--- src/rtl/alu_share_arbiter.sv ---
// Round-robin sharing of one combinational ALU between two requesters,
// with a single registered response slot and valid/ready on every side.
module alu_share_arbiter #(
  parameter int unsigned OPERAND_WIDTH = 32
) (
  input  logic                     clk,
  input  logic                     rst_n,
  input  logic                     req0_valid,
  output logic                     req0_ready,
  input  logic [3:0]               req0_op,
  input  logic [OPERAND_WIDTH-1:0] req0_a,
  input  logic [OPERAND_WIDTH-1:0] req0_b,
  input  logic                     req1_valid,
  output logic                     req1_ready,
  input  logic [3:0]               req1_op,
  input  logic [OPERAND_WIDTH-1:0] req1_a,
  input  logic [OPERAND_WIDTH-1:0] req1_b,
  output logic [3:0]               alu_op,
  output logic [OPERAND_WIDTH-1:0] alu_operand1,
  output logic [OPERAND_WIDTH-1:0] alu_operand2,
  input  logic [OPERAND_WIDTH-1:0] alu_result,
  output logic                     rsp_valid,
  input  logic                     rsp_ready,
  output logic                     rsp_id,
  output logic [OPERAND_WIDTH-1:0] rsp_result,
  output logic                     rsp_illegal
);

  localparam logic [0:0] ST_EMPTY = 1'b0;
  localparam logic [0:0] ST_FULL  = 1'b1;
  localparam logic [3:0] OP_MAX   = 4'b1001;

  logic [0:0]               state_q, state_d;
  logic                     rsp_id_q, rsp_id_d;
  logic [OPERAND_WIDTH-1:0] rsp_result_q, rsp_result_d;
  logic                     rsp_illegal_q, rsp_illegal_d;
  logic                     ptr_q, ptr_d;

  logic                     can_accept;
  logic                     gnt;
  logic                     gnt_idx;
  logic                     sel_illegal;

  // Arbitration, ALU drive and next-state; ready never depends on a ready output.
  always_comb begin
    state_d       = state_q;
    rsp_id_d      = rsp_id_q;
    rsp_result_d  = rsp_result_q;
    rsp_illegal_d = rsp_illegal_q;
    ptr_d         = ptr_q;
    req0_ready    = 1'b0;
    req1_ready    = 1'b0;
    alu_op        = 4'b0000;
    alu_operand1  = '0;
    alu_operand2  = '0;
    sel_illegal   = 1'b0;

    can_accept = (state_q == ST_EMPTY) || rsp_ready;
    gnt        = can_accept && rst_n && (req0_valid || req1_valid);
    gnt_idx    = (req0_valid && req1_valid) ? ptr_q : req1_valid;

    if (gnt) begin
      req0_ready = !gnt_idx;
      req1_ready = gnt_idx;
      if (gnt_idx) begin
        alu_op       = req1_op;
        alu_operand1 = req1_a;
        alu_operand2 = req1_b;
      end else begin
        alu_op       = req0_op;
        alu_operand1 = req0_a;
        alu_operand2 = req0_b;
      end
      sel_illegal   = alu_op > OP_MAX;
      state_d       = ST_FULL;
      rsp_id_d      = gnt_idx;
      rsp_illegal_d = sel_illegal;
      rsp_result_d  = sel_illegal ? '0 : alu_result;
      ptr_d         = ~gnt_idx;
    end else if ((state_q == ST_FULL) && rsp_ready) begin
      state_d = ST_EMPTY;
    end
  end

  always_ff @(posedge clk) begin
    if (!rst_n) begin
      state_q       <= ST_EMPTY;
      rsp_id_q      <= 1'b0;
      rsp_result_q  <= '0;
      rsp_illegal_q <= 1'b0;
      ptr_q         <= 1'b0;
    end else begin
      state_q       <= state_d;
      rsp_id_q      <= rsp_id_d;
      rsp_result_q  <= rsp_result_d;
      rsp_illegal_q <= rsp_illegal_d;
      ptr_q         <= ptr_d;
    end
  end

  assign rsp_valid   = (state_q == ST_FULL);
  assign rsp_id      = rsp_id_q;
  assign rsp_result  = rsp_result_q;
  assign rsp_illegal = rsp_illegal_q;

endmodule
--- config.mk ---
export PLATFORM = asap7
export DESIGN_NAME = alu_share_arbiter
export DESIGN_NICKNAME = d
export VERILOG_FILES = /design/src/rtl/alu_share_arbiter.sv
export SDC_FILE = /design/constraint.sdc
export NUM_CORES = 1
export LEC_CHECK = 0
export ABC_AREA = 1
export ABC_CLOCK_PERIOD_IN_PS = 160
export BUFFER_PORTS_ARGS = -buffer_cell BUFx2_ASAP7_75t_R
export CAP_MARGIN = 20
export CORE_ASPECT_RATIO = 1.2
export CORE_MARGIN = 1
export CORE_UTILIZATION = 36
export CORNER = BC
export CTS_CLUSTER_DIAMETER = 5
export CTS_CLUSTER_SIZE = 40
export DETAILED_ROUTE_END_ITERATION = 16
export PLACE_DENSITY_LB_ADDON = 0.25
export RECOVER_POWER = 100
export SLEW_MARGIN = 20
export SYNTH_ARGS = -nofsm -noshare
export SYNTH_HDL_FRONTEND = slang
export SYNTH_SLANG_ARGS = --single-unit
--- constraint.sdc ---
# times in ps, capacitances in fF
create_clock -name clk -period 160 [get_ports clk]
set_input_delay 8 -clock clk [delete_from_list [all_inputs] [get_ports clk]]
set_output_delay 8 -clock clk [all_outputs]
set_load 1 [all_outputs]
After elaboration in Yosys (flattened, before gate mapping)
Index checks and enable logic that the tools add are counted.
{"block": "totals", "reg_bits": 36, "latchBits": 0, "ramBits": 0, "mem_bits_ro": 0, "in_bits": 173, "output_inout_bits": 105, "memories": 0}
{"block": "classes", "addsub": 0, "mul": 0, "div_mod_pow": 0, "magnitude_cmp": 1, "eq_ne": 0, "n_shift": 0, "muxes": 13, "bitwise": 2, "n_reduce_logical": 8}
{"cell": "$mux W32", "n": 5}
{"cell": "$mux W4", "n": 3}
{"cell": "$mux W1", "n": 5}
{"cell": "$gt A4 B4 Y1 const B", "n": 1}
{"cell": "$logic_and A1 B1 Y1", "n": 4}
{"cell": "$logic_or A1 B1 Y1", "n": 2}
{"cell": "$not A1 Y1", "n": 2}
{"cell": "$reduce_bool A2 Y1", "n": 1}
{"cell": "$logic_not A1 Y1", "n": 1}

Logic depth before layout (Yosys ltp)
Gate-level depths: netlist of run 1.
{"block": "depth", "ltp_word": 7, "mapped_depth": 8, "ltp_nobuf": 6}

Worst setup path after synthesis of run 1
No wires, ideal clock.
{"block": "synth_path", "path_kind": "reg2reg", "start": "reg ptr_q", "end": "reg rsp_result_q[10] (netlist: rsp_result[10])", "t_arrival_ps": 157.0, "path_slack_ps": -11.4, "stages_incl_launch_ff": 7, "cell_sequence": "DFFHQNx1 NAND2x2 NAND3x1 NAND2x1 AOI21x1 BUFx2 OAI21x1"}
{"block": "synth_between", "elab_chain_cells": 5}
{"item": "start: declaration", "line": "37", "source": "logic ptr_q, ptr_d;"}
{"item": "start signal: assignment", "line": "97", "source": "ptr_q <= ptr_d;"}
{"item": "$mux W1", "line": "60", "source": "gnt_idx = (req0_valid && req1_valid) ? ptr_q : req1_valid;"}
{"item": "$mux W4", "line": "65", "source": "if (gnt_idx) begin"}
{"item": "$mux W4", "line": "62", "source": "if (gnt) begin"}
{"item": "$gt A4 B4 Y1", "line": "74", "source": "sel_illegal = alu_op > OP_MAX;"}
{"item": "$mux W32", "line": "78", "source": "rsp_result_d = sel_illegal ? '0 : alu_result;"}
{"item": "end signal: assignment", "line": "95", "source": "rsp_result_q <= rsp_result_d;"}
{"item": "end: declaration", "line": "35", "source": "logic [OPERAND_WIDTH-1:0] rsp_result_q, rsp_result_d;"}
Every way passes these cells. The select of a mux whose other input is x is not followed.
A chain may end at the register's enable or synchronous reset.

Worst setup path after layout of run 1
{"block": "layout_path", "start": "reg ptr_q", "end": "out alu_operand2[10]"}
{"block": "layout_between", "elab_chain_cells": 3}
{"item": "$mux W1", "line": "60"}
{"item": "$mux W32", "line": "65"}
{"item": "$mux W32", "line": "62"}
{"item": "end: declaration", "line": "20", "source": "output logic [OPERAND_WIDTH-1:0] alu_operand2,"}
Every way passes these cells.

==> results of run 1 <==
placed cells by master (no fill, tap or decap), drive strengths merged:
cell type  synthesis  layout
AND2               1       1
AO22              65      65
AOI21              2       2
AOI211             2       2
BUF               28     412
DFFHQN            36      36
INV               47      48
NAND2             43      43
NAND3              6       6
NOR2               5       5
OA21               2       2
OAI21             39      39
OR3               32      32
worst max-delay path: cells and delay by family, from the launching register on:
family	cells	cell delay [ps]
compound gates	1	20
simple gates	3	37
buf+inv	4	50
flops	1	46
layer usage:
metal,up-vias,share of wire,track usage,wire (um)
M7,-,0,0,0
M6,0,0,0,0
M5,0,0.082,0.0653,128
M4,121,0.17,0.0725,272
M3,393,0.46,0.240,719
M2,2274,0.28,0.212,440
M1,1830,-,-,-
flip-flops by register name (all words and copies together), names as in the netlist:
signal and cells:
ptr_q 1, rsp_id 1, rsp_illegal 1, rsp_result 32, rsp_valid 1
through the flow:
stage               cell area, um^2  setup WS (ps)
floorplan                      38.2          -8.31
global placement               61.4          -5.91
detailed placement             61.4          -7.58
CTS                            70.6          -44.8
global route                   72.8          -52.9
finish                         72.8          -44.8
logic make-up after synthesis:
| group | count (synthesis) | share of synthesized area |
|---|---|---|
| compound gates | 110 | 0.377 |
| flops | 36 | 0.276 |
| simple gates | 87 | 0.220 |
| buf+inv | 75 | 0.127 |
worst paths after layout:
path / startpoint / end / slack (ps) / cells after the start
setup reg to reg: ptr_q / rsp_result[24] / -34 / 10
setup / recovery: ptr_q / alu_operand2[10] / -45 / 8
hold reg to reg: rsp_id / rsp_id / 41 / 1
hold / removal: req1_op[2] / rsp_illegal / 2 / 5
area by class of cell:
class	count	area (um^2)	area share
tap	82	2.39	0.0328
inverter	47	2.27	0.0312
sequential	36	10.5	0.144
timing repair inverter	1	0.0583	0.000801
clock buffer	8	1.14	0.0156
multi-input combinational	197	23.0	0.316
timing repair buffer	404	33.4	0.459
repair_timing:
item,in CTS,in global routing
hold buffers,69,3
endpoints found under the setup margin,98,103
pin swaps,5,8
resized for setup,67,48
endpoints found under the hold margin,34,1
cloned,11,2
setup buffers,9,8
power breakdown:
part	switching (uW)	total [uW]	internal [uW]
Clock	121	302	181
Sequential	17.8	399	381
Combinational	234	575	341
==> flow_summary_export.csv, run 1 <==
group,metric,value,unit
synth,synth_commonest_cells,"INVx1, NAND2x1, OAI21x1",
global_route,grt_pass1_vias,4716,
worst_setup_path,cp_cell_sequence,"NAND2x2 > NAND2x2 > INVx2 > NAND2x2 > INVx4 > BUFx6f > AO22x1 > BUFx2",
finish,finalCoreUtilization,0.704,
timing,hold_slack,1.56,ps
route,vias,4618,
floorplan,start_util,0.367,
worst_setup_path,worstPathRequired,152,ps
power,p_per_area,17500,nW/um^2
worst_setup_path,arrival,197,ps
placement,dp_hpwl,1.21,mm
job,drv_cap,0,
global_route,grt_remaining_overflow,0,
worst_setup_path,critPathKind,"reg2out",
timing,slew_violations,0,
worst_setup_path,path_max_fanout,13,
worst_setup_path,cp_slowest_stage_delay,46,ps
timing,postLayoutSetupSlackWorst,-44.8,ps
floorplan,io_pins,278,
route,firstDrtPassIters,4,
route,drt_iter0_markers,72,
floorplan,num_rows,41,
worst_setup_path,endpoint_kind,"output port",
synth,synth_top_area_frac,0.276,
synth,syn_nets,481,
global_route,grt_pass1_wl,2.29,mm
status,violations,"negative setup slack",
route,routed_via_density,5.96,
placement,io_buffers,277,
global_route,grt_max_degree,24,
synth,synth_seq_area_share,0.276,
global_route,grt_usage,0.120,
placement,place_congestion,0.578,
clock_network,cts_tree,"done",
placement,dp_cells,670,
synth,synthTopCellsByArea,"DFFHQNx1, AO22x1, OAI21x1",
synth,synth_seq_cells,36,
synth,synthArstFlopShare,0,
power,p_leak,0.0457,uW
clock_network,cts_buffers,5,
timing,rsz0062_at_grt,"yes",
power,power.total,1280,uW
timing,period_share,1.28,
finish,final_cells,775,
timing,setup_viol,102,
clock_network,clkTransAtPathRegs,17,ps
clock_network,clk_latency,41,ps
floorplan,die-area,151,um^2
clock_network,clockBufferDepth,2,
route,antenna_left,0,
hold_path,hp-class,"in2reg",
timing,fmax,4.88,GHz
synth,synth.yosys.warnings,1,
timing,worst_clock_skew,2.22,ps
finish,antenna_cells,0,
finish,fin_nets,865,
floorplan,coreArea,103,um^2
worst_setup_path,crit_slowest_cell,"DFFHQNx1",
synth,synth.most_common_cell,"INVx1",
finish,area_growth,91.8,%
clock_network,cts_root_buffer,"BUFx4",
floorplan,die_w,11.4,um
synth,yosysUniqueCellTypes,20,
timing,tightest_slew,55.4,ps
worst_setup_path,setup.worst_path.start_class,"register",
synth,syn_inst,308,
timing,period_needed,205,ps
synth,synth_area_leader_cell,"DFFHQNx1",
power,vdd_drop_max,7870,uV
synth,avgSynthCellArea,0.123,um^2
route,remaining_drc_errors,0,
worst_setup_path,cp_common_cell,"NAND2x2",
timing,finalHoldViolCount,0,
floorplan,die_h,13.2,um
timing,slew_headroom,0.827,
finish,layout-drive-gt1-share,0.667,
finish,fill_cells,492,
clock_network,cts-htree-levels,2,
timing,fin_setup_tns,-3769,ps
route,wl_per_cell,2.01,um
route,drt-total-wl,1.56,mm
status,run_status,"finished, violations left",
synth,syn_area,38.0,um^2
synth,synth_ff_type,"DFFHQNx1",
clock_network,cts.sinks,36,
Note: power is estimated with default switching activity, not from simulation.
==> run 2: changes to the inputs <==
- CTS_BUF_LIST: unset -> BUFx4_ASAP7_75t_R BUFx8_ASAP7_75t_R
==> run 2 against run 1 <==
Compared with the run above: the run still ends with negative setup slack unresolved; global-route usage barely moved; final area decreased by 0.28%; clock power decreased by 21%; highest routed layer unchanged; critical path depth stayed put; first-iteration DRC count increased by 14%; clock-buffer cell count fell by 1; flip-flop and latch count stayed put; hold slack lost 0.20 ps.
==> flow_summary_export.csv, run 2 (same netlist as run 1, synthesis figures left out) <==
group,metric,value,unit
status,run_status,"finished, violations left",
status,violations,"negative setup slack",
floorplan,num_rows,41,
worst_setup_path,crit_start,"ptr_q",
power,power.total,1210,uW
clock_network,cts.sinks,36,
finish,mostFrequentLayoutCell,"BUFx2",
finish,fin_nets,864,
worst_setup_path,worst-path-buf-inv,4,
clock_network,clk_latency,41,ps
route,antenna_left,0,
global_route,grt_max_degree,24,
clock_network,clockBufferDepth,2,
worst_setup_path,endpoint_kind,"output port",
worst_setup_path,critPathKind,"reg2out",
worst_setup_path,rr_startpoint,"ptr_q",
power,p_per_area,16700,nW/um^2
clock_network,cts_tree,"done",
finish,layout-drive-gt1-share,0.669,
timing,period_share,1.28,
timing,setup_viol,102,
floorplan,die_w,11.4,um
finish,antenna_cells,0,
clock_network,cts_root_buffer,"BUFx4",
finish,finalCoreUtilization,0.702,
timing,period_needed,205,ps
timing,tightest_slew,52.8,ps
timing,postLayoutSetupSlackWorst,-44.7,ps
floorplan,coreArea,103,um^2
floorplan,die_h,13.2,um
worst_setup_path,arrival,197,ps
route,drt_iter0_markers,82,
floorplan,start_util,0.367,
timing,worst_clock_skew,2.15,ps
power,vdd_drop_max,7520,uV
clock_network,clkTransAtPathRegs,17,ps
placement,dp_hpwl,1.21,mm
worst_setup_path,cp_common_cell,"NAND2x2",
worst_setup_path,worstPathRequired,152,ps
route,drt-total-wl,1.57,mm
worst_setup_path,r2r_end,"rsp_result[24]",
timing,rsz0062_at_grt,"yes",
hold_path,hp-class,"in2reg",
placement,dp_cells,670,
global_route,grt_remaining_overflow,0,
finish,final_cell_mix,"BUFx2, BUFx3, INVx1",
timing,fmax,4.89,GHz
timing,finalHoldViolCount,0,
timing,slew_violations,0,
route,routed_via_density,6.03,
worst_setup_path,setup.worst_path.start_class,"register",
timing,slew_headroom,0.835,
job,drv_cap,0,
worst_setup_path,path_depth,8,
global_route,grt_pass1_vias,4683,
route,wl_m2,438,um
worst_setup_path,cp_cell_sequence,"NAND2x2 > NAND2x2 > INVx2 > NAND2x2 > INVx4 > BUFx6f > AO22x1 > BUFx2",
worst_setup_path,crit_end,"alu_operand2[10]",
clock_network,cts_buffers,5,
floorplan,io_pins,278,
route,vias,4665,
worst_setup_path,reg2regPathDepth,10,
finish,final_cells,774,
worst_setup_path,cp_slowest_stage_delay,46,ps
finish,area_growth,91.2,%
worst_setup_path,path_delay_family,"buffers and inverters",
global_route,grt_usage,0.120,
clock_network,cts-htree-levels,2,
route,remaining_drc_errors,0,
worst_setup_path,regToRegSetupSlack,-32,ps
route,firstDrtPassIters,4,
route,m3_wirelength,718,um
worst_setup_path,crit_slowest_cell,"DFFHQNx1",
finish,largest_reg_flops,32,
placement,place_congestion,0.578,
route,wl_per_cell,2.03,um
power,p_leak,0.0455,uW
floorplan,die-area,151,um^2
global_route,grt_pass1_wl,2.30,mm
route,m4_length,283,um
timing,fin_setup_tns,-3770,ps
worst_setup_path,path_max_fanout,13,
placement,io_buffers,277,
-- run 2: cell type report --
class / count / area, um^2
timing repair inverter: 1 / 0.0583
timing repair buffer: 403 / 33.3
tap: 82 / 2.39
sequential: 36 / 10.5
inverter: 47 / 2.27
fill: 496 / 30.8
multi-input combinational: 197 / 23.2
clock inverter: 1 / 0.0875
clock buffer: 7 / 0.787
-- run 2: how the worst min path moves through the flow --
stage | startpoint | endpoint | slack [ps] | cells after the start
after floorplan | rst_n | rsp_valid | 8 | 1
after global placement | alu_result[12] | rsp_result[12] | 25 | 3
after global routing | req1_op[2] | rsp_illegal | 2 | 5
final | req1_op[1] | rsp_illegal | 1 | 5
after detailed placement | alu_result[18] | rsp_result[18] | 25 | 3
after CTS | rsp_ready | rsp_valid | 1 | 4
-- run 2: metrics by stage --
stage	worst slack [ps]	hold slack, ps	cell area, um^2
after floorplan	-8.31	8.23	38.2
after global placement	-5.91	25.0	61.4
after detailed placement	-7.58	25.5	61.4
after CTS	-44.6	1.45	70.3
after global routing	-53.2	1.78	72.6
final	-44.7	1.36	72.6
-- run 2: repair_timing --
action                                 CTS  global route
hold buffers                            69             3
setup endpoints to repair               98           103
endpoints found under the hold margin   34             1
cloned                                  11             2
gates resized for setup                 67            53
setup buffers                            9             9
pin swaps                                5             9
-- run 2: worst min-delay path, cell delays in order --
cell and delay [ps]:
BUFx2 13, NAND3x1 12, NAND2x1 7, OAI21x1 9, AOI21x1 6
-- run 2: per-layer routing --
metal / vias up / global-route usage / part of all wire
M1: 1827 / - / -
M2: 2301 / 0.212 / 0.28
M3: 415 / 0.239 / 0.46
M4: 122 / 0.0747 / 0.18
M5: 0 / 0.0645 / 0.082
M6: 0 / 0 / 0
M7: - / 0 / 0
-- run 2: power by group --
group          internal, uW  total (uW)  switching [uW]  leakage, uW
Sequential              381         399            17.8      0.00584
Clock                   121         240             119     0.000674
Combinational           339         574             235       0.0390
==> run 3: changes to the inputs <==
- CORE_UTILIZATION: 36 -> 26
==> run 3 against run 2 <==
Compared with the run above: the flow still finishes with violations (negative setup slack); critical path depth shrank 1; final area fell by 2.8%; clock skew down 0.37 ps; non-clock buffer count is 15 lower; first-iteration DRC count shrank 71%; die area rose by 32%; combinational power fell by 5.6%; clock-buffer cell count decreased by 1; via count decreased by 3.6%; register-to-register slack improved by 2 ps; wire length is 4.5% lower; critical path type unchanged; largest power group unchanged.
==> flow_summary_export.csv, run 3 (same netlist as run 1, synthesis figures left out) <==
group,metric,value,unit
status,run_status,"finished, violations left",
status,violations,"negative setup slack",
power,comb_power_share,0.469,
timing,hold_slack,2.83,ps
clock_network,clkTransAtPathRegs,16,ps
worst_setup_path,worstPathRequired,152,ps
job,drv_cap,0,
timing,setup_viol,103,
finish,fin_nets,849,
power,power.total,1150,uW
timing,slew_headroom,0.813,
route,drt_iter0_markers,24,
route,wl_per_cell,1.94,um
global_route,grt_pass1_wl,2.21,mm
power,p_leak,0.0440,uW
timing,finalHoldViolCount,0,
floorplan,die_h,15.2,um
worst_setup_path,arrival,200,ps
clock_network,clockBufferDepth,2,
floorplan,coreArea,142,um^2
timing,tightest_slew,60.0,ps
placement,dp_slack,-13.1,ps
global_route,grt_usage,0.0871,
floorplan,die_w,13.0,um
power,vdd_drop_max,5680,uV
clock_network,cts_root_buffer,"BUFx4",
finish,mostFrequentLayoutCell,"BUFx2",
floorplan,start_util,0.267,
worst_setup_path,critPathKind,"reg2out",
route,vias,4498,
placement,dp_hpwl,1.20,mm
power,switchingPower,361,uW
timing,period_needed,208,ps
route,wl_m2,456,um
route,drt-total-wl,1.50,mm
power,power_frac_seq,0.345,
placement,dp_cells,678,
finish,largest_reg_flops,32,
floorplan,die-area,199,um^2
clock_network,cts.sinks,36,
global_route,grt_remaining_overflow,0,
floorplan,io_pins,278,
route,routed_via_density,5.82,
finish,area_growth,85.9,%
worst_setup_path,endpoint_kind,"output port",
placement,io_buffers,277,
route,m4_length,266,um
finish,final_cell_mix,"BUFx2, BUFx3, AO22x2",
clock_network,cts_tree,"done",
route,antenna_left,0,
finish,layout-drive-gt1-share,0.677,
route,firstDrtPassIters,2,
route,top_layer,"M5",
placement,place_congestion,0.531,
timing,period_share,1.30,
clock_network,cts-htree-levels,2,
power,p_per_area,16400,nW/um^2
finish,final_cells,773,
timing,rsz0062_at_grt,"yes",
finish,antenna_cells,0,
worst_setup_path,setup.worst_path.start_class,"register",
route,m3_wirelength,647,um
worst_setup_path,path_max_fanout,29,
timing,worst_clock_skew,1.78,ps
timing,fmax,4.80,GHz
global_route,grt_pass1_vias,4509,
clock_network,cts_buffers,5,
hold_path,hp-class,"in2reg",
timing,slew_violations,0,
power,internal_power,794,uW
global_route,grt_max_degree,38,
clock_network,clk_latency,41,ps
floorplan,num_rows,48,
route,remaining_drc_errors,0,
power,clkPwrFrac,0.185,
power,p_sw_frac,0.313,
timing,postLayoutSetupSlackWorst,-48.4,ps
[run 3: cell count changes in the layout (fill, tap and decap cells not counted), sizes merged]
cell  previous run  this run
BUF            410       394
INV             49        50
[run 3: final timing paths]
path	slack, ps	endpoint	cells after the start	start
worst max-delay path	-48	alu_operand2[17]	7	rsp_valid
worst min register to register	41	rsp_id	1	rsp_id
worst max register to register	-30	rsp_result[17]	8	ptr_q
worst min-delay path	3	rsp_valid	4	rsp_ready
[run 3: cell type report]
class                      instances  area (um^2)
multi-input combinational        197         23.0
clock buffer                       6        0.612
timing repair buffer             388         31.3
fill                             725         71.5
sequential                        36         10.5
inverter                          47         2.20
timing repair inverter             1       0.0729
tap                               96         2.80
clock inverter                     2        0.131
[run 3: what timing repair did]
item | 4_1_cts | 5_1_grt
setup buffers | 5 | 3
pin swaps | 11 | 20
gates cloned | 10 | 1
endpoints found under the setup margin | 103 | 103
endpoints found under the hold margin | 34 | 0
gates resized for setup | 85 | 38
hold buffers | 70 | 0
[run 3: critical path, cell delays in order, from the launching register on]
cell and delay (ps):
DFFHQNx1 42, NOR2x1 17, NOR2x2 15, NAND2x2 11, INVx3 9, BUFx6f 19, AO22x1 24, BUFx3 14
[run 3: metrics by stage]
| step | TNS (ps) | utilization | cell area [um^2] |
|---|---|---|---|
| after global routing | -4764 | 0.497 | 70.6 |
| after detailed placement | -738 | 0.431 | 61.2 |
| after floorplan | -312 | - | 38.2 |
| after CTS | -3969 | 0.490 | 69.6 |
| final | -4016 | 0.497 | 70.6 |
| after global placement | -676 | 0.431 | 61.2 |
[run 3: layer usage]
layer | up-vias | track usage
M1 | 1799 | -
M2 | 2190 | 0.163
M3 | 400 | 0.172
M4 | 109 | 0.0494
M5 | 0 | 0.0432
M6 | 0 | 0
M7 | - | 0
[run 3: power by group through the flow]
| stage | clock [uW] | combinational (uW) | sequential, uW |
|---|---|---|---|
| final | 214 | 542 | 399 |
| after global routing | 228 | 566 | 401 |
| after CTS | 218 | 529 | 399 |
| after detailed placement | 0 | 451 | 411 |
| after global placement | 0 | 449 | 411 |
| after floorplan | 0 | 236 | 408 |
